<file path="src/rtl/riscv_trace_pkg.sv">
// riscv_trace_pkg -- shared FSM state encoding and default parameter values
// for the RISC-V result trace monitor.
package riscv_trace_pkg;

   // Monitor phases: core held in reset, core running and traced, trace closed.
   typedef enum logic [1:0] {
      HOLD = 2'd0,
      RUN  = 2'd1,
      DONE = 2'd2
   } trace_state_e;

   localparam int DEF_DATA_W     = 32;
   localparam int DEF_DEPTH      = 16;
   localparam int DEF_RESET_HOLD = 4;
   localparam int DEF_MAX_CYCLES = 1000;
   localparam int DEF_TS_W       = 16;

endpackage : riscv_trace_pkg

</file>
<file path="src/rtl/trace_fifo.sv">
// trace_fifo -- circular trace buffer with occupancy count and a sticky
// overflow flag. A write is dropped only when the buffer is full and no pop
// happens in the same cycle; a simultaneous write and pop always succeeds.
module trace_fifo #(
   parameter int WIDTH = 32,
   parameter int DEPTH = 16
) (
   input  logic                   clk,
   input  logic                   reset,
   input  logic                   wr_en_i,
   input  logic [WIDTH-1:0]       wr_data_i,
   input  logic                   rd_ready_i,
   output logic                   rd_valid_o,
   output logic [WIDTH-1:0]       rd_data_o,
   output logic [$clog2(DEPTH):0] count_o,
   output logic                   overflow_o
);

   localparam int PTR_W = $clog2(DEPTH);
   localparam int CNT_W = PTR_W + 1;

   logic [WIDTH-1:0] mem_q [DEPTH];
   logic [PTR_W-1:0] wr_ptr_q, wr_ptr_d;
   logic [PTR_W-1:0] rd_ptr_q, rd_ptr_d;
   logic [CNT_W-1:0] count_q, count_d;
   logic             overflow_q, overflow_d;

   logic empty;
   logic full;
   logic pop;
   logic push;

   assign empty = (count_q == '0);
   assign full  = (count_q == CNT_W'(DEPTH));
   assign pop   = rd_ready_i && !empty;
   // A full buffer can still accept a write when the oldest entry leaves.
   assign push  = wr_en_i && (!full || pop);

   // Next-state for pointers, occupancy and the sticky overflow flag.
   always_comb begin
      // NOTE: every output of this block gets a default first, so no path
      // leaves a value unassigned and no latch is inferred.
      wr_ptr_d   = wr_ptr_q;
      rd_ptr_d   = rd_ptr_q;
      count_d    = count_q;
      overflow_d = overflow_q;
      // Pointers are PTR_W bits wide and DEPTH is a power of two, so the
      // increment wraps modulo DEPTH on its own.
      if (push) wr_ptr_d = wr_ptr_q + 1'b1;
      if (pop)  rd_ptr_d = rd_ptr_q + 1'b1;
      if (push && !pop) begin
         count_d = count_q + 1'b1;
      end else if (pop && !push) begin
         count_d = count_q - 1'b1;
      end
      if (wr_en_i && !push) overflow_d = 1'b1;
   end

   // Control registers, cleared asynchronously.
   always_ff @(posedge clk or posedge reset) begin
      // NOTE: sequential state uses non-blocking assignments only, so every
      // register samples the pre-edge values regardless of block order.
      if (reset) begin
         wr_ptr_q   <= '0;
         rd_ptr_q   <= '0;
         count_q    <= '0;
         overflow_q <= 1'b0;
      end else begin
         wr_ptr_q   <= wr_ptr_d;
         rd_ptr_q   <= rd_ptr_d;
         count_q    <= count_d;
         overflow_q <= overflow_d;
      end
   end

   // Entry storage, written at the write pointer on an accepted capture.
   // NOTE: the storage array has no reset; stale contents are never visible
   // because the read port is masked while the buffer is empty.
   always_ff @(posedge clk) begin
      if (push) mem_q[wr_ptr_q] <= wr_data_i;
   end

   assign rd_valid_o = !empty;
   assign rd_data_o  = empty ? '0 : mem_q[rd_ptr_q];
   assign count_o    = count_q;
   assign overflow_o = overflow_q;

endmodule : trace_fifo

</file>
<file path="src/rtl/riscv_trace_monitor.sv">
// riscv_trace_monitor -- holds the observed core in reset for RESET_HOLD
// cycles, then traces every change of its ALU result for MAX_CYCLES cycles
// into a circular buffer that a consumer drains with a valid/ready handshake.
// Optional feature macro: TRACE_TS_EN adds a per-entry RUN-cycle timestamp
// and the rd_ts output port.
module riscv_trace_monitor
   import riscv_trace_pkg::*;
#(
   parameter int DATA_W     = DEF_DATA_W,
   parameter int DEPTH      = DEF_DEPTH,
   parameter int RESET_HOLD = DEF_RESET_HOLD,
   parameter int MAX_CYCLES = DEF_MAX_CYCLES,
   parameter int TS_W       = DEF_TS_W
) (
   input  logic                   clk,
   input  logic                   reset,
   input  logic [DATA_W-1:0]      alu_result,
   output logic                   core_reset,
   output logic                   done,
   output logic                   rd_valid,
   input  logic                   rd_ready,
   output logic [DATA_W-1:0]      rd_data,
`ifdef TRACE_TS_EN
   output logic [TS_W-1:0]        rd_ts,
`endif
   output logic [$clog2(DEPTH):0] count,
   output logic                   overflow
);

   localparam int CNT_W  = $clog2(MAX_CYCLES + 1);
   localparam int HOLD_W = $clog2(RESET_HOLD + 1);
`ifdef TRACE_TS_EN
   localparam bit TS_EN  = 1'b1;
`else
   localparam bit TS_EN  = 1'b0;
`endif
   // Each buffer entry is the captured value, with the timestamp on top.
   localparam int ENTRY_W = DATA_W + (TS_EN ? TS_W : 0);

   trace_state_e      state_q;
   logic [HOLD_W-1:0] hold_cnt_q;
   logic [CNT_W-1:0]  run_cnt_q;
   logic              core_reset_q;
   logic              done_q;
   logic [DATA_W-1:0] last_q;

   logic               capture;
   logic [ENTRY_W-1:0] wr_entry;
   logic [ENTRY_W-1:0] rd_entry;

   // Phase sequencer with registered core_reset/done; the RUN counter ends at
   // MAX_CYCLES on the way into DONE and stays there.
   always_ff @(posedge clk or posedge reset) begin
      if (reset) begin
         state_q      <= HOLD;
         hold_cnt_q   <= '0;
         run_cnt_q    <= '0;
         core_reset_q <= 1'b1;
         done_q       <= 1'b0;
      end else begin
         unique case (state_q)
            HOLD: begin
               if (hold_cnt_q == HOLD_W'(RESET_HOLD - 1)) begin
                  state_q      <= RUN;
                  core_reset_q <= 1'b0;
               end else begin
                  hold_cnt_q <= hold_cnt_q + 1'b1;
               end
            end
            RUN: begin
               run_cnt_q <= run_cnt_q + 1'b1;
               if (run_cnt_q == CNT_W'(MAX_CYCLES - 1)) begin
                  state_q <= DONE;
                  done_q  <= 1'b1;
               end
            end
            DONE: begin
               state_q <= DONE;
            end
            default: begin
               state_q      <= HOLD;
               hold_cnt_q   <= '0;
               core_reset_q <= 1'b1;
               done_q       <= 1'b0;
            end
         endcase
      end
   end

   // A capture is requested on the first RUN cycle and whenever the result
   // differs from the last requested value; a request dropped on overflow
   // still becomes the reference for the next comparison.
   assign capture = (state_q == RUN) &&
                    ((run_cnt_q == '0) || (alu_result != last_q));

   // Reference value for change detection.
   always_ff @(posedge clk or posedge reset) begin
      if (reset) begin
         last_q <= '0;
      end else if (capture) begin
         last_q <= alu_result;
      end
   end

`ifdef TRACE_TS_EN
   assign wr_entry = {TS_W'(run_cnt_q), alu_result};
   assign rd_ts    = rd_entry[ENTRY_W-1:DATA_W];
`else
   assign wr_entry = alu_result;
`endif
   assign rd_data  = rd_entry[DATA_W-1:0];

   trace_fifo #(
      .WIDTH (ENTRY_W),
      .DEPTH (DEPTH)
   ) u_fifo (
      .clk        (clk),
      .reset      (reset),
      .wr_en_i    (capture),
      .wr_data_i  (wr_entry),
      .rd_ready_i (rd_ready),
      .rd_valid_o (rd_valid),
      .rd_data_o  (rd_entry),
      .count_o    (count),
      .overflow_o (overflow)
   );

   assign core_reset = core_reset_q;
   assign done       = done_q;

endmodule : riscv_trace_monitor

</file>
<file path="config.mk">
export PLATFORM = ihp-sg13g2
export DESIGN_NAME = riscv_trace_monitor
export DESIGN_NICKNAME = d
export VERILOG_FILES = /design/src/rtl/riscv_trace_pkg.sv /design/src/rtl/trace_fifo.sv /design/src/rtl/riscv_trace_monitor.sv
export SDC_FILE = /design/constraint.sdc
export NUM_CORES = 1
export LEC_CHECK = 0
export CAP_MARGIN = 20
export CORE_MARGIN = 17
export CORE_UTILIZATION = 40
export DETAILED_ROUTE_END_ITERATION = 10
export DONT_BUFFER_PORTS = 1
export PLACE_DENSITY = 0.62
export RECOVER_POWER = 25
export SETUP_SLACK_MARGIN = 0.5
export SLEW_MARGIN = 20
export SYNTH_ARGS = -nofsm -noshare
export SYNTH_HDL_FRONTEND = slang
export SYNTH_SLANG_ARGS = --single-unit
</file>
<file path="constraint.sdc">
create_clock -name clk -period 1.83 [get_ports clk]
set_clock_uncertainty 0.2 [all_clocks]
set_input_delay 0.2745 -clock clk [delete_from_list [all_inputs] [get_ports clk]]
set_output_delay 0.2745 -clock clk [all_outputs]
set_load 0.03 [all_outputs]
</file>
<file path="ihp-sg13g2_excerpts/config.mk">
# Some lines of ihp-sg13g2/config.mk
# A value set with ?= is a default, which the design's own settings replace.
export DONT_USE_CELLS += \
sg13g2_lgcp_1 \
sg13g2_sighold \
sg13g2_slgcp_1 \
sg13g2_dfrbp_2
export IO_PLACER_V ?= Metal2
export IO_PLACER_H ?= Metal3
export MIN_ROUTING_LAYER    ?= Metal2
export MAX_ROUTING_LAYER    ?= Metal5
</file>
<file path="ihp-sg13g2_excerpts/tech.lef">
# Some lines of ihp-sg13g2/lef/sg13g2_tech.lef
LAYER Metal2
  TYPE ROUTING ;
  DIRECTION VERTICAL ;
  PITCH 0.48 ;
  WIDTH 0.20 ;
END Metal2
LAYER Metal3
  TYPE ROUTING ;
  DIRECTION HORIZONTAL ;
  PITCH 0.42 ;
  WIDTH 0.20 ;
END Metal3
LAYER Metal4
  TYPE ROUTING ;
  DIRECTION VERTICAL ;
  PITCH 0.48 ;
  WIDTH 0.20 ;
END Metal4
LAYER Metal5
  TYPE ROUTING ;
  DIRECTION HORIZONTAL ;
  PITCH 0.42 ;
  WIDTH 0.20 ;
END Metal5
# Some lines of ihp-sg13g2/lef/sg13g2_stdcell.lef
SITE CoreSite
  CLASS CORE ;
  SIZE 0.48 BY 3.78 ;
END CoreSite
</file>
<file path="ihp-sg13g2_excerpts/setRC.tcl">
# Some lines of ihp-sg13g2/setRC.tcl
# Resistance in kohm and capacitance in pF, per um of wire. Final timing uses extracted values instead.
set_layer_rc -layer Metal2 -resistance 2.53519E-03 -capacitance 1.69121E-04
set_layer_rc -layer Metal3 -resistance 1.54329E-03 -capacitance 1.82832E-04
set_layer_rc -layer Metal4 -resistance 6.31424E-04 -capacitance 1.66454E-04
set_layer_rc -layer Metal5 -resistance 6.84051E-04 -capacitance 8.57431E-05
set_wire_rc -signal -resistance 2.07259E-03 -capacitance 1.73072E-04
set_wire_rc -clock -resistance 2.48603E-03 -capacitance 1.44812E-04
</file>
<file path="ihp-sg13g2_excerpts/cells.lib">
/* Excerpt of the cell library that the flow read, with its values unchanged. It holds, for a
   selection of cell families, the type with the most total area after synthesis of the first run.
   It also covers part of the worst setup path after synthesis of the first run. Some of that path's
   arcs have their delay table, with only the index points near the path's slews and loads. Where
   several tables fit an arc's edges, the slowest sets its delay; tables that set no delay on this
   path are left out. Everything else is left out. */
/* ihp-sg13g2/lib/sg13g2_stdcell_typ_1p20V_25C.lib */
library (sg13g2_stdcell_typ_1p20V_25C) {
  delay_model : table_lookup;
  capacitive_load_unit (1,pf);
  leakage_power_unit : "1pW";
  time_unit : "1ns";
  voltage_unit : "1V";
  nom_temperature : 25;
  nom_voltage : 1.2;
  operating_conditions (sg13g2_stdcell_typ_1p20V_25C) {
    process : 1;
    temperature : 25;
    voltage : 1.2;
  }
  lu_table_template (TIMING_DELAY_7x7ds1) {
    variable_1 : input_net_transition;
    variable_2 : total_output_net_capacitance;
  }
  cell (sg13g2_buf_16) {
    area : 45.36;
    cell_leakage_power : 1385.39;
    pin (X) {
      direction : "output";
      function : "A";
      timing () {
        related_pin : "A";
        timing_sense : positive_unate;
        timing_type : combinational;
        cell_rise (TIMING_DELAY_7x7ds1) {
          index_1 ("0.0186, 0.0966");
          index_2 ("0.001, 0.3744");
          values ( \
            "0.0559696, 0.129942", \
            "0.09361, 0.168776" \
          );
        }
        cell_fall (TIMING_DELAY_7x7ds1) {
          index_1 ("0.0186, 0.0966");
          index_2 ("0.001, 0.3744");
          values ( \
            "0.0631229, 0.12956", \
            "0.100157, 0.167888" \
          );
        }
      }
    }
    pin (A) {
      direction : "input";
      capacitance : 0.0170499;
    }
  }
  cell (sg13g2_dfrbpq_1) {
    area : 48.9888;
    cell_leakage_power : 510.516;
    pin (Q) {
      direction : "output";
      function : "IQ";
    }
    pin (CLK) {
      direction : "input";
      capacitance : 0.00276968;
    }
    pin (D) {
      direction : "input";
      capacitance : 0.00141962;
    }
    pin (RESET_B) {
      direction : "input";
      capacitance : 0.00508666;
    }
    ff (IQ,IQN) {
      clear : "RESET_B'";
      clocked_on : "CLK";
      next_state : "D";
    }
  }
  cell (sg13g2_mux2_1) {
    area : 18.144;
    cell_leakage_power : 246.339;
    pin (X) {
      direction : "output";
      function : "(!S*A0)+(S*A1)";
      timing () {
        related_pin : "S";
        timing_sense : negative_unate;
        timing_type : combinational;
        when : "(A0 * !A1)";
        cell_fall (TIMING_DELAY_7x7ds1) {
          index_1 ("0.0186, 0.0966");
          index_2 ("0.001, 0.0234");
          values ( \
            "0.138607, 0.204684", \
            "0.171992, 0.237997" \
          );
        }
      }
    }
    pin (A0) {
      direction : "input";
      capacitance : 0.00278055;
    }
    pin (A1) {
      direction : "input";
      capacitance : 0.00288461;
    }
    pin (S) {
      direction : "input";
      capacitance : 0.00505031;
    }
  }
  cell (sg13g2_nand4_1) {
    area : 10.8864;
    pin (Y) {
      direction : "output";
      function : "!(A*B*C*D)";
      timing () {
        related_pin : "D";
        timing_sense : negative_unate;
        timing_type : combinational;
        cell_fall (TIMING_DELAY_7x7ds1) {
          index_1 ("0.0966, 0.174");
          index_2 ("0.001, 0.0234");
          values ( \
            "0.108794, 0.289985", \
            "0.1265, 0.313436" \
          );
        }
      }
    }
    pin (A) {
      direction : "input";
      capacitance : 0.00287103;
    }
    pin (B) {
      direction : "input";
      capacitance : 0.00301034;
    }
    pin (C) {
      direction : "input";
      capacitance : 0.00302907;
    }
    pin (D) {
      direction : "input";
      capacitance : 0.00299934;
    }
  }
  cell (sg13g2_nor4_1) {
    area : 10.8864;
    pin (Y) {
      direction : "output";
      function : "!(A+B+C+D)";
      timing () {
        related_pin : "A";
        timing_sense : negative_unate;
        timing_type : combinational;
        cell_rise (TIMING_DELAY_7x7ds1) {
          index_1 ("0.0186, 0.0966");
          index_2 ("0.001, 0.0234, 0.039");
          values ( \
            "0.11587, 0.382602, 0.56597", \
            "0.141161, 0.408673, 0.592505" \
          );
        }
      }
    }
    pin (A) {
      direction : "input";
      capacitance : 0.00298675;
    }
    pin (B) {
      direction : "input";
      capacitance : 0.003003;
    }
    pin (C) {
      direction : "input";
      capacitance : 0.00297233;
    }
    pin (D) {
      direction : "input";
      capacitance : 0.00283259;
    }
  }
  cell (sg13g2_or3_1) {
    area : 12.7008;
    pin (X) {
      direction : "output";
      function : "(A+B+C)";
      timing () {
        related_pin : "B";
        timing_sense : positive_unate;
        timing_type : combinational;
        cell_fall (TIMING_DELAY_7x7ds1) {
          index_1 ("0.0186, 0.0966");
          index_2 ("0.001, 0.0234");
          values ( \
            "0.128107, 0.203094", \
            "0.156272, 0.231527" \
          );
        }
      }
    }
    pin (A) {
      direction : "input";
      capacitance : 0.00259423;
    }
    pin (B) {
      direction : "input";
      capacitance : 0.00252763;
    }
    pin (C) {
      direction : "input";
      capacitance : 0.00240308;
    }
  }
  cell (sg13g2_xor2_1) {
    area : 14.5152;
    cell_leakage_power : 184.817;
    pin (X) {
      direction : "output";
      function : "(A^B)";
      timing () {
        related_pin : "A";
        timing_sense : positive_unate;
        timing_type : combinational;
        when : "!B";
        cell_fall (TIMING_DELAY_7x7ds1) {
          index_1 ("0.0186, 0.0966, 0.174");
          index_2 ("0.001, 0.0234");
          values ( \
            "0.0876569, 0.14919", \
            "0.116582, 0.179129", \
            "0.136023, 0.200303" \
          );
        }
      }
    }
    pin (A) {
      direction : "input";
      capacitance : 0.00574527;
    }
    pin (B) {
      direction : "input";
      capacitance : 0.00513561;
    }
  }
}
</file>
; ---- Use of the excerpt's cells after synthesis of the first run
[synth_cells_by_type]
columns = lib_cell, count, area_um2
row1 = dfrbpq_1, 575, 28168.6
row2 = mux2_1, 544, 9870.3
row3 = buf_16, 30, 1360.8
row4 = xor2_1, 35, 508.0
row5 = nor4_1, 15, 163.3
row6 = nand4_1, 13, 141.5
row7 = or3_1, 1, 12.7
row8 = types not in the excerpt (27), 509, 10082.5
row9 = all cells, 1722, 50307.8

; ---- Worst setup path after synthesis of the first run, arc by arc
; Ideal clock, no wire load.
[synth_launch]
path_type = input to register
port_arrival_ns = 0.2745
[synth_arcs]
columns = lib_cell, arc, edges, in_slew_ns, fanout, output_load_pF, arc_delay_ns
row1 = buf_16, A->X, fall->fall, 0.0000, 9, 0.0276, 0.0590
row2 = xor2_1, A->X, fall->fall, 0.0205, 1, 0.0030, 0.0939
row3 = nor4_1, A->Y, fall->rise, 0.0435, 1, 0.0031, 0.1492
row4 = nand4_1, D->Y, rise->fall, 0.1171, 1, 0.0036, 0.1342
row5 = buf_4, A->X, fall->fall, 0.0907, 8, 0.0258, 0.1145
row6 = or3_1, B->X, fall->fall, 0.0365, 2, 0.0113, 0.1692
row7 = buf_8, A->X, fall->fall, 0.0592, 10, 0.0288, 0.0922
row8 = nand3_1, B->Y, fall->rise, 0.0276, 1, 0.0087, 0.0552
row9 = buf_8, A->X, rise->rise, 0.0556, 5, 0.0622, 0.0979
row10 = buf_16, A->X, rise->rise, 0.0453, 10, 0.0510, 0.0788
row11 = mux2_1, S->X, rise->fall, 0.0277, 1, 0.0014, 0.1438
[synth_capture]
arrival_ns = 1.4626
t_required_ns = 1.5081
path_slack_ns = 0.0456

==> impl_results.md, run 1 <==
- Final core utilization: 0.527
- Routability Congestion: 0.456
- YS warnings: 1
- Clock-pin transition on the worst setup and hold timing paths: approximately 0.02 ns
- Number of buffers created by CTS: 89
- Area growth, synth to finish: 30.4%
- PD cells: 926 nW/um^2
- Vias in the first global route: around 17000
- Final worst path period share: 1.10
- Gr usage total: 0.0865
- Num Clock Sinks: 575
- WP data required: 1.84 ns
- Die Wd: 389 um
- Outcome: complete, but fails checks
- I/O Pins: 76
- Placed Instance Area: 54900 um^2
- Hold WC Path Type: in -> reg
- Layout cell share with drive strength beyond 1: 0.174
- Multiplexer share of the synthesized area: 0.317
- RSZ-0062 raised after global routing: true
- Post-synthesis compound-gate area fraction: 0.00480
- Final Critical Period: 2.02 ns
- Final setup TNS: -66.93 ns
- CP arrival: between 2 and 2.5 ns
- Number of I/O port buffers: 0
- Initial DRT Pass Iterations: 4
- Starting Density: 0.404
- # setup viols final: 570
- Routed Metal2 length: 56300 um
- Clock latency on the worst-skew pair: 0.34 ns
- Area leader, netlist: dfrbpq_1
- Register-to-Register Path Depth: 11
- GRT overflow: 0
- Largest cells by area after synthesis: dfrbpq_1, mux2_1, mux4_1, buf_16, buf_8
- MaxCap Viol Count: 0
- Crit path cell chain: xor2_1 > nor4_2 > nand3_1 > nor3_2 > buf_4 > buf_16 > buf_8 > nor3_2 > buf_8 > buf_16 > mux2_1
- Largest family of logic cells by synthesized area: multiplexers
- H-tree Lvls: 4
- CP startpoint kind: register
- Mapped Cells: 1722
- Slowest stage delay, CP: approximately 0.25 ns
- Hold Path End: u_fifo.rd_ptr_q[0]
- WL final: between 100000 and 150000 um
- CTS tree: built
- Fraction of synthesized cell area in xor and xnor cells: 0.0150
- Hold Startpoint: rd_ready
- First-pass GRT wire length: roughly 150000 um
- Slowest-stage cell, CP: nor3_2
- Slew margin rel.: 0.863
- WL/cell: 39.9 um
- FF-to-FF End: u_fifo.mem_q[2][15]
- DR iter-0 viols: 861
- # Taps: 0
- Root buf cell: buf_16
- Yosys top cell area share: 0.560
- Syn avg cell area: 29.2 um^2
- Initial antenna violation count: 6
- Via count: 16400
- Via density: 6.20
- Final Cell Area: 65600 um^2
- Max Freq: just under 500 MHz
- Die height: 389 um
- Max Slew Vio Count: 0
- Slew @ Worst Pin: 0.343 ns
- Count of different cell masters after synthesis: 34
- Flops & latches, synth: about 580
- DRT antenna net count: 0
- Peak supply drop: 0.0172 V
- DP Wirelength: 67300 um
- Max-fanout violation count: 1
- Peak fanout along the critical path: 8
- Reg2Reg Launch Point: last_q[18]
- CP Capture Type: register
- Largest net degree at the start of global routing: 18
- Simple-gate portion of the synthesized area: 0.0294
- Sequential area share after synthesis: 0.560
- DRC: 0
- Row cnt: 93
- Worst R2R Setup Slack: -0.19 ns
- Fin nets: 2667
- Final hold viol count: 0
- Wire length on Metal4: 1950 um
- Metal3 WL: 47100 um
- Critical path type: reg -> reg
- Hold Path Cell Cnt: 3
- Core area: 125000 um^2
- Synthesized area: about 50000 um^2
- P_leak: around 4400 nW
- Clock Path Buffers: 3
- Failing checks: fanout limit, setup timing
- Final WS setup: -0.191 ns
- Die area: 151000 um^2
[cells by family after synthesis]
logic type / Yosys count
other: 1
AND/OR/NAND/NOR: 152
buffers and inverters: 216
XOR/XNOR: 52
AO/OA/AOI/OAI: 22
flip-flops: 575
multiplexers: 704
[cells in the final DEF (no fill, tap or decap), drive strengths merged]
master	instances
nor2b	37
nand3	23
dfrbpq	575
mux2	544
nand2b	1
xor2	35
nor4	15
or3	1
nor2	18
a22oi	2
and4	3
tiehi	512
antennanp	4
dlygate4sd3	34
nand4	13
nand2	13
or2	1
xnor2	17
o21ai	6
a21oi	7
inv	13
or4	1
nand3b	1
mux4	160
and3	3
and2	1
buf	575
nor3	21
a221oi	7
[through the flow]
step	power, mW	instances	hold WS [ns]	setup slack, ns
after floorplan	41.0	2233	0.0631	0.0665
after global placement	45.2	2314	0.0741	-0.515
after detailed placement	45.5	2314	0.0989	-0.472
after CTS	59.2	2512	0.0552	-0.239
after global routing	62.8	2643	0.0478	-0.305
final	60.7	2643	0.0655	-0.191
[power by group]
group / internal (mW) / switching [mW]
logic: 14.3 / 7.62
clock network: 7.69 / 3.89
registers: 25.1 / 2.19
[layer usage]
metal	up-vias	track usage	share of wire
Metal2	7786	0.208	0.53
Metal3	298	0.143	0.45
Metal4	16	0.000278	0.018
Metal5	-	0	0.00083
Metal1	8285	-	-
[repair_timing]
item | 4_1_cts | 5_1_grt
setup buffers | 66 | 43
hold buffers | 34 | 0
endpoints found under the setup margin | 597 | 600
endpoints found under the hold margin | 547 | 0
pin swaps | 24 | 39
gates resized for setup | 217 | 128
[sequential cells by signal, indices dropped and copies added, names as in the netlist]
name / flops
u_fifo.overflow_o: 1
state_q: 2
u_fifo.count_o: 5
u_fifo.rd_ptr_q: 4
hold_cnt_q: 3
u_fifo.mem_q: 512
done: 1
last_q: 32
core_reset: 1
run_cnt_q: 10
u_fifo.wr_ptr_q: 4
[synth_stat cells]
cell type and count:
buf_8 45, nand2_2 1, nor3_1 13, a21oi_1 7, mux4_1 160, buf_1 78
buf_4 32, nor4_1 15, mux2_1 544, and4_1 3, nand2b_1 1, nand3b_1 1
nor2b_1 37, tiehi 1, and2_1 1, nand2_1 12, inv_1 12, dfrbpq_1 575
buf_2 19, nand3_1 23, xor2_1 35, buf_16 30, nor3_2 8, or3_1 1
a221oi_1 7, and3_1 3, nor2_2 1, or2_1 1, or4_1 1, xnor2_1 17
a22oi_1 2, nand4_1 13, o21ai_1 6, nor2_1 17
[final cells by class]
cell class	count	area, um^2
Antenna cell	4	21.8
Clock buffer	97	4400
Clock inverter	1	5.44
Fill cell	6158	58900
Inverter	12	78.0
Multi-Input combinational cell	930	18700
Sequential cell	575	28200
Tie cell	512	3720
Timing Repair Buffer	512	10400
[worst max path at each step]
stage | slack, ns | startpoint | end | cells after the start
floorplan | 0.07 | alu_result[0] | u_fifo.mem_q[0][30] | 11
global placement | -0.52 | alu_result[6] | u_fifo.mem_q[6][0] | 9
detailed placement | -0.47 | alu_result[2] | u_fifo.mem_q[6][26] | 9
CTS | -0.24 | u_fifo.rd_ptr_q[0] | rd_data[12] | 7
global route | -0.30 | last_q[18] | u_fifo.mem_q[14][26] | 11
finish | -0.19 | last_q[18] | u_fifo.mem_q[2][15] | 11
[critical path: cells and delay by family, from the launching register on]
family | cells | cell delay (ns)
AND/OR/NAND/NOR | 4 | 0.67
XOR/XNOR | 1 | 0.15
multiplexers | 1 | 0.14
buffers and inverters | 5 | 0.54
flip-flops | 1 | 0.18
No activity file was read; power rests on OpenSTA's default activity.
==> inputs of run 2 (changes only) <==
--- a/config.mk
+++ b/config.mk
@@ -10,7 +10,7 @@
 export CORE_UTILIZATION = 40
 export DETAILED_ROUTE_END_ITERATION = 10
 export DONT_BUFFER_PORTS = 1
-export PLACE_DENSITY = 0.62
+export PLACE_DENSITY = 0.59
 export RECOVER_POWER = 25
 export SETUP_SLACK_MARGIN = 0.5
 export SLEW_MARGIN = 20
==> constraint.sdc (replaced) <==
create_clock -name clk -period 2.2 [get_ports clk]
set_clock_uncertainty 0.2 [all_clocks]
set_input_delay 0.33 -clock clk [delete_from_list [all_inputs] [get_ports clk]]
set_output_delay 0.33 -clock clk [all_outputs]
set_load 0.03 [all_outputs]
==> run 2 against run 1 <==
The run ends with fanout limit unresolved. Critical path depth grew 1. Cell count shrank 1.4%. Combinational power shrank 19%. Count of clock-buffer cells in the layout is the same. Setup slack gained 0.30 ns. First-iteration DRC count shrank 12%. Routed wire length shrank 2.1%. Die area is the same. Sequential power shrank 17%. Sequential share of layout area grew 0.66 points. Non-clock buffer count shrank 44. Largest cell class unchanged. Largest power group unchanged.
==> impl_results.md, run 2 (synthesized netlist as in run 1, its figures left out) <==
- Outcome: complete, but fails checks
- Failing checks: fanout limit
- Max-fanout violation count: 1
- Crit path cell chain: xor2_1 > nor4_1 > nand4_1 > nor3_1 > buf_1 > buf_16 > buf_1 > nor3_2 > buf_2 > buf_8 > buf_16 > mux2_1
- DRC: 0
- Starting Density: 0.404
- PD cells: 773 nW/um^2
- Max Freq: 478 MHz
- Initial DRT Pass Iterations: 4
- # setup viols final: 0
- Delay-heaviest family, CP: buffers and inverters
- Largest net degree at the start of global routing: 18
- Final WS setup: around 0.11 ns
- Dpl cells: between 2000 and 2500
- CTS tree: built
- Initial antenna violation count: 7
- Vias in the first global route: ~17000
- Critical path type: reg -> reg
- Fin nets: approximately 2600
- Metal4 GRT Util: 0.00170
- Final instance count without filler cells: 2605
- Final Cell Area: 64600 um^2
- CP arrival: 2.11 ns
- Slew margin rel.: 0.847
- Layout cell share with drive strength beyond 1: 0.160
- Pre-CTS setup slack: -0.140 ns
- Clock latency on the worst-skew pair: 0.34 ns
- Via density: 6.16
- GR Layer Usage Metal3: 0.139
- DR iter-0 viols: approximately 760
- Most used routing layer: Metal2
- Commonest cells after routing, fill and taps aside: dfrbpq_1, mux2_1, tiehi
- Via count: ~16000
- DRT antenna net count: 0
- Slowest-stage cell, CP: buf_1
- Core area: 125000 um^2
- Die Wd: between 300 and 400 um
- Peak fanout along the critical path: 7
- DP Wirelength: 64900 um
- Row cnt: 93
- # Taps: 0
- Final hold viol count: 0
- Final worst path period share: 0.951
- Metal2 usage: 0.203
- RSZ-0062 raised after global routing: true
- Die area: ~150000 um^2
- WL final: 103000 um
- Area growth, synth to finish: 28.4%
- Root buf cell: buf_16
- Clock-pin transition on the worst setup and hold timing paths: 0.03 ns
- P_leak: 4400 nW
- I/O Pins: 76
- CP Capture Type: register
- First-pass GRT wire length: 142000 um
- Number of buffers created by CTS: between 80 and 90
- WHS: 0.0703 ns
- GRT overflow: 0
- Gr usage total: 0.0844
- Commonest non-fill, non-tap cell in the layout: dfrbpq_1
- WL/cell: 39.6 um
- Hold WC Path Type: in -> reg
- MaxCap Viol Count: 0
- Number of I/O port buffers: 0
- Reg with most FFs: u_fifo.mem_q
- Num Clock Sinks: 575
- Final Critical Period: 2.09 ns
- Clock Path Buffers: 3
- Placed Instance Area: 53400 um^2
- Die height: 389 um
- Biggest registers after layout: u_fifo.mem_q (512), last_q (32), run_cnt_q (10)
- CP startpoint kind: register
- Buf+Inv Stages, Crit Path: 6
- Slew @ Worst Pin: 0.383 ns
- Final setup TNS: 0 ns
- Max reg flops: 512
- WP data required: 2.22 ns
- H-tree Lvls: 4
- Routability Congestion: 0.475
- Max Slew Vio Count: 0
- Slowest stage delay, CP: 0.26 ns
- Peak supply drop: 0.0115 V
==> run 2: per-stage QoR <==
step           power [mW]  utilization
6_report             50.0        0.519
5_1_grt              51.8        0.518
4_1_cts              49.1        0.494
3_5_place_dp         37.3        0.429
3_3_place_gp         37.1        0.429
2_1_floorplan        33.6            -
==> run 2: timing repair <==
action | in CTS | in global routing
hold buffers | 34 | 0
cloned | 0 | 0
pin swaps | 17 | 28
hold endpoints to repair | 552 | 0
setup buffers | 64 | 53
setup endpoints to repair | 584 | 590
gates resized for setup | 252 | 201
==> run 2: worst min-delay path, stage by stage <==
cell and delay (ns):
nand3_1 0.04, nor4_1 0.04, a221oi_1 0.06, a22oi_1 0.08
==> run 2: final cells by class <==
| cell class | count | area, um^2 |
|---|---|---|
| Multi-Input combinational cell | 930 | 18600 |
| Antenna cell | 10 | 54.4 |
| Sequential cell | 575 | 28200 |
| Clock inverter | 1 | 5.44 |
| Tie cell | 512 | 3720 |
| Clock buffer | 97 | 4400 |
| Inverter | 12 | 78.0 |
| Timing Repair Buffer | 468 | 9520 |
| Fill cell | 6233 | 59900 |
==> run 2: worst paths after layout <==
path,slack [ns],cells after the start,end,startpoint
hold reg to reg,0.09,2,hold_cnt_q[2],hold_cnt_q[2]
hold / removal,0.07,4,u_fifo.count_o[3],rd_ready
min in group asynchronous,0.50,2,u_fifo.count_o[2],reset
setup reg to reg,0.11,12,u_fifo.mem_q[14][17],last_q[6]
max in group asynchronous,0.74,4,last_q[28],reset
setup / recovery,0.11,12,u_fifo.mem_q[14][17],last_q[6]
==> run 2: power by group <==
part	internal [mW]	switching [mW]
clock	6.40	3.24
combinational	11.4	6.24
sequential	20.8	1.79
total	38.7	11.3
==> run 2: layer usage <==
metal,vias to the layer above,routed length (um)
Metal1,8205,-
Metal2,7566,55700
Metal3,264,45200
Metal4,22,2090
Metal5,-,164
==> inputs of run 3 (changes only) <==
--- a/config.mk
+++ b/config.mk
@@ -6,6 +6,7 @@
 export NUM_CORES = 1
 export LEC_CHECK = 0
 export CAP_MARGIN = 20
+export CORE_ASPECT_RATIO = 0.75
 export CORE_MARGIN = 17
 export CORE_UTILIZATION = 40
 export DETAILED_ROUTE_END_ITERATION = 10
==> run 3 against run 2 <==
The flow still finishes with violations (fanout limit). Register-to-register slack worse by 0.04 ns. Cell count is 2.3% lower. First-iteration DRC count is 9.6% lower.
==> impl_results.md, run 3 (synthesized netlist as in run 1, its figures left out) <==
- CP startpoint kind: register
- Final setup TNS: 0 ns
- I/O Pins: 76
- Core area: 124000 um^2
- P_leak: 4450 nW
- Outcome: complete, but fails checks
- WL/cell: 40.3 um
- Gr usage total: 0.0843
- WP data required: 2.21 ns
- Pre-CTS setup slack: -0.231 ns
- Root buf cell: buf_16
- Max Freq: ~470 MHz
- CP arrival: 2.14 ns
- MaxCap Viol Count: 0
- Placed Instance Area: 53500 um^2
- Final WS setup: 0.0711 ns
- Clock Path Buffers: 3
- Fin nets: 2558
- Critical path type: reg -> reg
- RSZ-0062 raised after global routing: true
- Slew margin rel.: 0.821
- Layout fillers: 6459
- Row cnt: 80
- DRT antenna net count: 0
- Initial DRT Pass Iterations: 4
- Die Wd: 444 um
- Vias in the first global route: 17000
- Worst R2R Setup Slack: 0.07 ns
- Peak supply drop: 0.0104 V
- First-pass GRT wire length: roughly 140000 um
- Area of the multi-input gates: 18600 um^2
- Metal3 WL: 49200 um
- Reg area: 28200 um^2
- Initial antenna violation count: 5
- Die height: 341 um
- Largest net degree at the start of global routing: 18
- CP endpoint: u_fifo.mem_q[6][0]
- CP Capture Type: register
- Final worst path period share: 0.968
- Final Critical Period: about 2.1 ns
- Failing checks: fanout limit
- H-tree Lvls: 4
- Biggest registers after layout: u_fifo.mem_q (512), last_q (32), run_cnt_q (10)
- GRT overflow: 0
- DRC: 0
- FF-to-FF End: u_fifo.mem_q[6][0]
- Die area: 151000 um^2
- Hold WC Path Type: in -> reg
- Register-to-Register Path Depth: 10
- Final hold viol count: 0
- Max reg flops: 512
- WHS: approximately 0.077 ns
- Routability Congestion: between 0.4 and 0.5
- # setup viols final: 0
- Slew @ Worst Pin: 0.449 ns
- Overall power: 48.8 mW
- Starting Density: 0.407
- Dpl cells: 2272
- Num Clock Sinks: 575
- Number of I/O port buffers: 0
- Layout cell share with drive strength beyond 1: 0.137
- Final instance count without filler cells: 2544
- Final core utilization: 0.494
- Reg2Reg Launch Point: run_cnt_q[1]
- Clock-pin transition on the worst setup and hold timing paths: 0.02 ns
- Reg with most FFs: u_fifo.mem_q
- # Taps: 0
- PD cells: 798 nW/um^2
- Clock latency on the worst-skew pair: 0.33 ns
- Commonest cells after routing, fill and taps aside: dfrbpq_1, mux2_1, tiehi
- DR iter-0 viols: 686
- Peak fanout along the critical path: 8
- Via density: 6.11
- Final Cell Area: 61100 um^2
- Number of buffers created by CTS: 89
- Max-fanout violation count: 1
- WL final: approximately 100000 um
- Via count: 15500
- Routed Metal2 length: around 52000 um
- Commonest non-fill, non-tap cell in the layout: dfrbpq_1
- Max Slew Vio Count: 0
- Area growth, synth to finish: 21.5%
- CP startpoint: run_cnt_q[1]
- CTS tree: built
- Wire length on Metal4: 821 um
- DP Wirelength: approximately 66000 um
[run 3: worst min-delay path by stage]
stage	start	endpoint	slack, ns	cells past startpoint
3_3_place_gp	hold_cnt_q[2]	hold_cnt_q[2]	0.07	2
3_5_place_dp	run_cnt_q[9]	run_cnt_q[9]	0.09	1
2_1_floorplan	hold_cnt_q[2]	hold_cnt_q[2]	0.06	2
6_report	rd_ready	u_fifo.rd_ptr_q[0]	0.08	2
4_1_cts	rd_ready	u_fifo.rd_ptr_q[0]	0.006	2
5_1_grt	rd_ready	u_fifo.count_o[3]	0.02	4
[run 3: worst max-delay path: stages, from the launching register on]
cell      delay (ns)
dfrbpq_1        0.21
nor4_1          0.17
nand3_1         0.25
nand3_1         0.12
nor3_2          0.08
buf_1           0.13
nor3_2          0.11
buf_1           0.29
buf_2           0.18
buf_8           0.10
mux2_1          0.16
[run 3: power by group]
part	switching [mW]	internal (mW)
clock	3.25	6.40
sequential	1.79	20.8
combinational	6.08	10.4
total	11.1	37.6
[run 3: cell type report]
type | count | area share
multi-input combinational | 930 | 0.305
clock buffer | 97 | 0.0720
timing repair buffer | 403 | 0.0990
inverter | 12 | 0.00107
sequential | 575 | 0.461
clock inverter | 1 | 0.0000891
antenna | 14 | 0.00125
tie | 512 | 0.0608
[run 3: metal layers]
metal | vias up | GRT usage | part of all wire
Metal1 | 8070 | - | -
Metal2 | 7344 | 0.193 | 0.51
Metal3 | 119 | 0.148 | 0.48
Metal4 | 10 | 0.000192 | 0.0080
Metal5 | - | 0 | 0.00051
[run 3: what timing repair did]
| action | in CTS | in global routing |
|---|---|---|
| cloned | 0 | 0 |
| hold buffers | 34 | 0 |
| endpoints found under the hold margin | 547 | 0 |
| endpoints found under the setup margin | 589 | 591 |
| setup buffers | 39 | 13 |
| gates resized for setup | 157 | 28 |
| pin swaps | 10 | 6 |
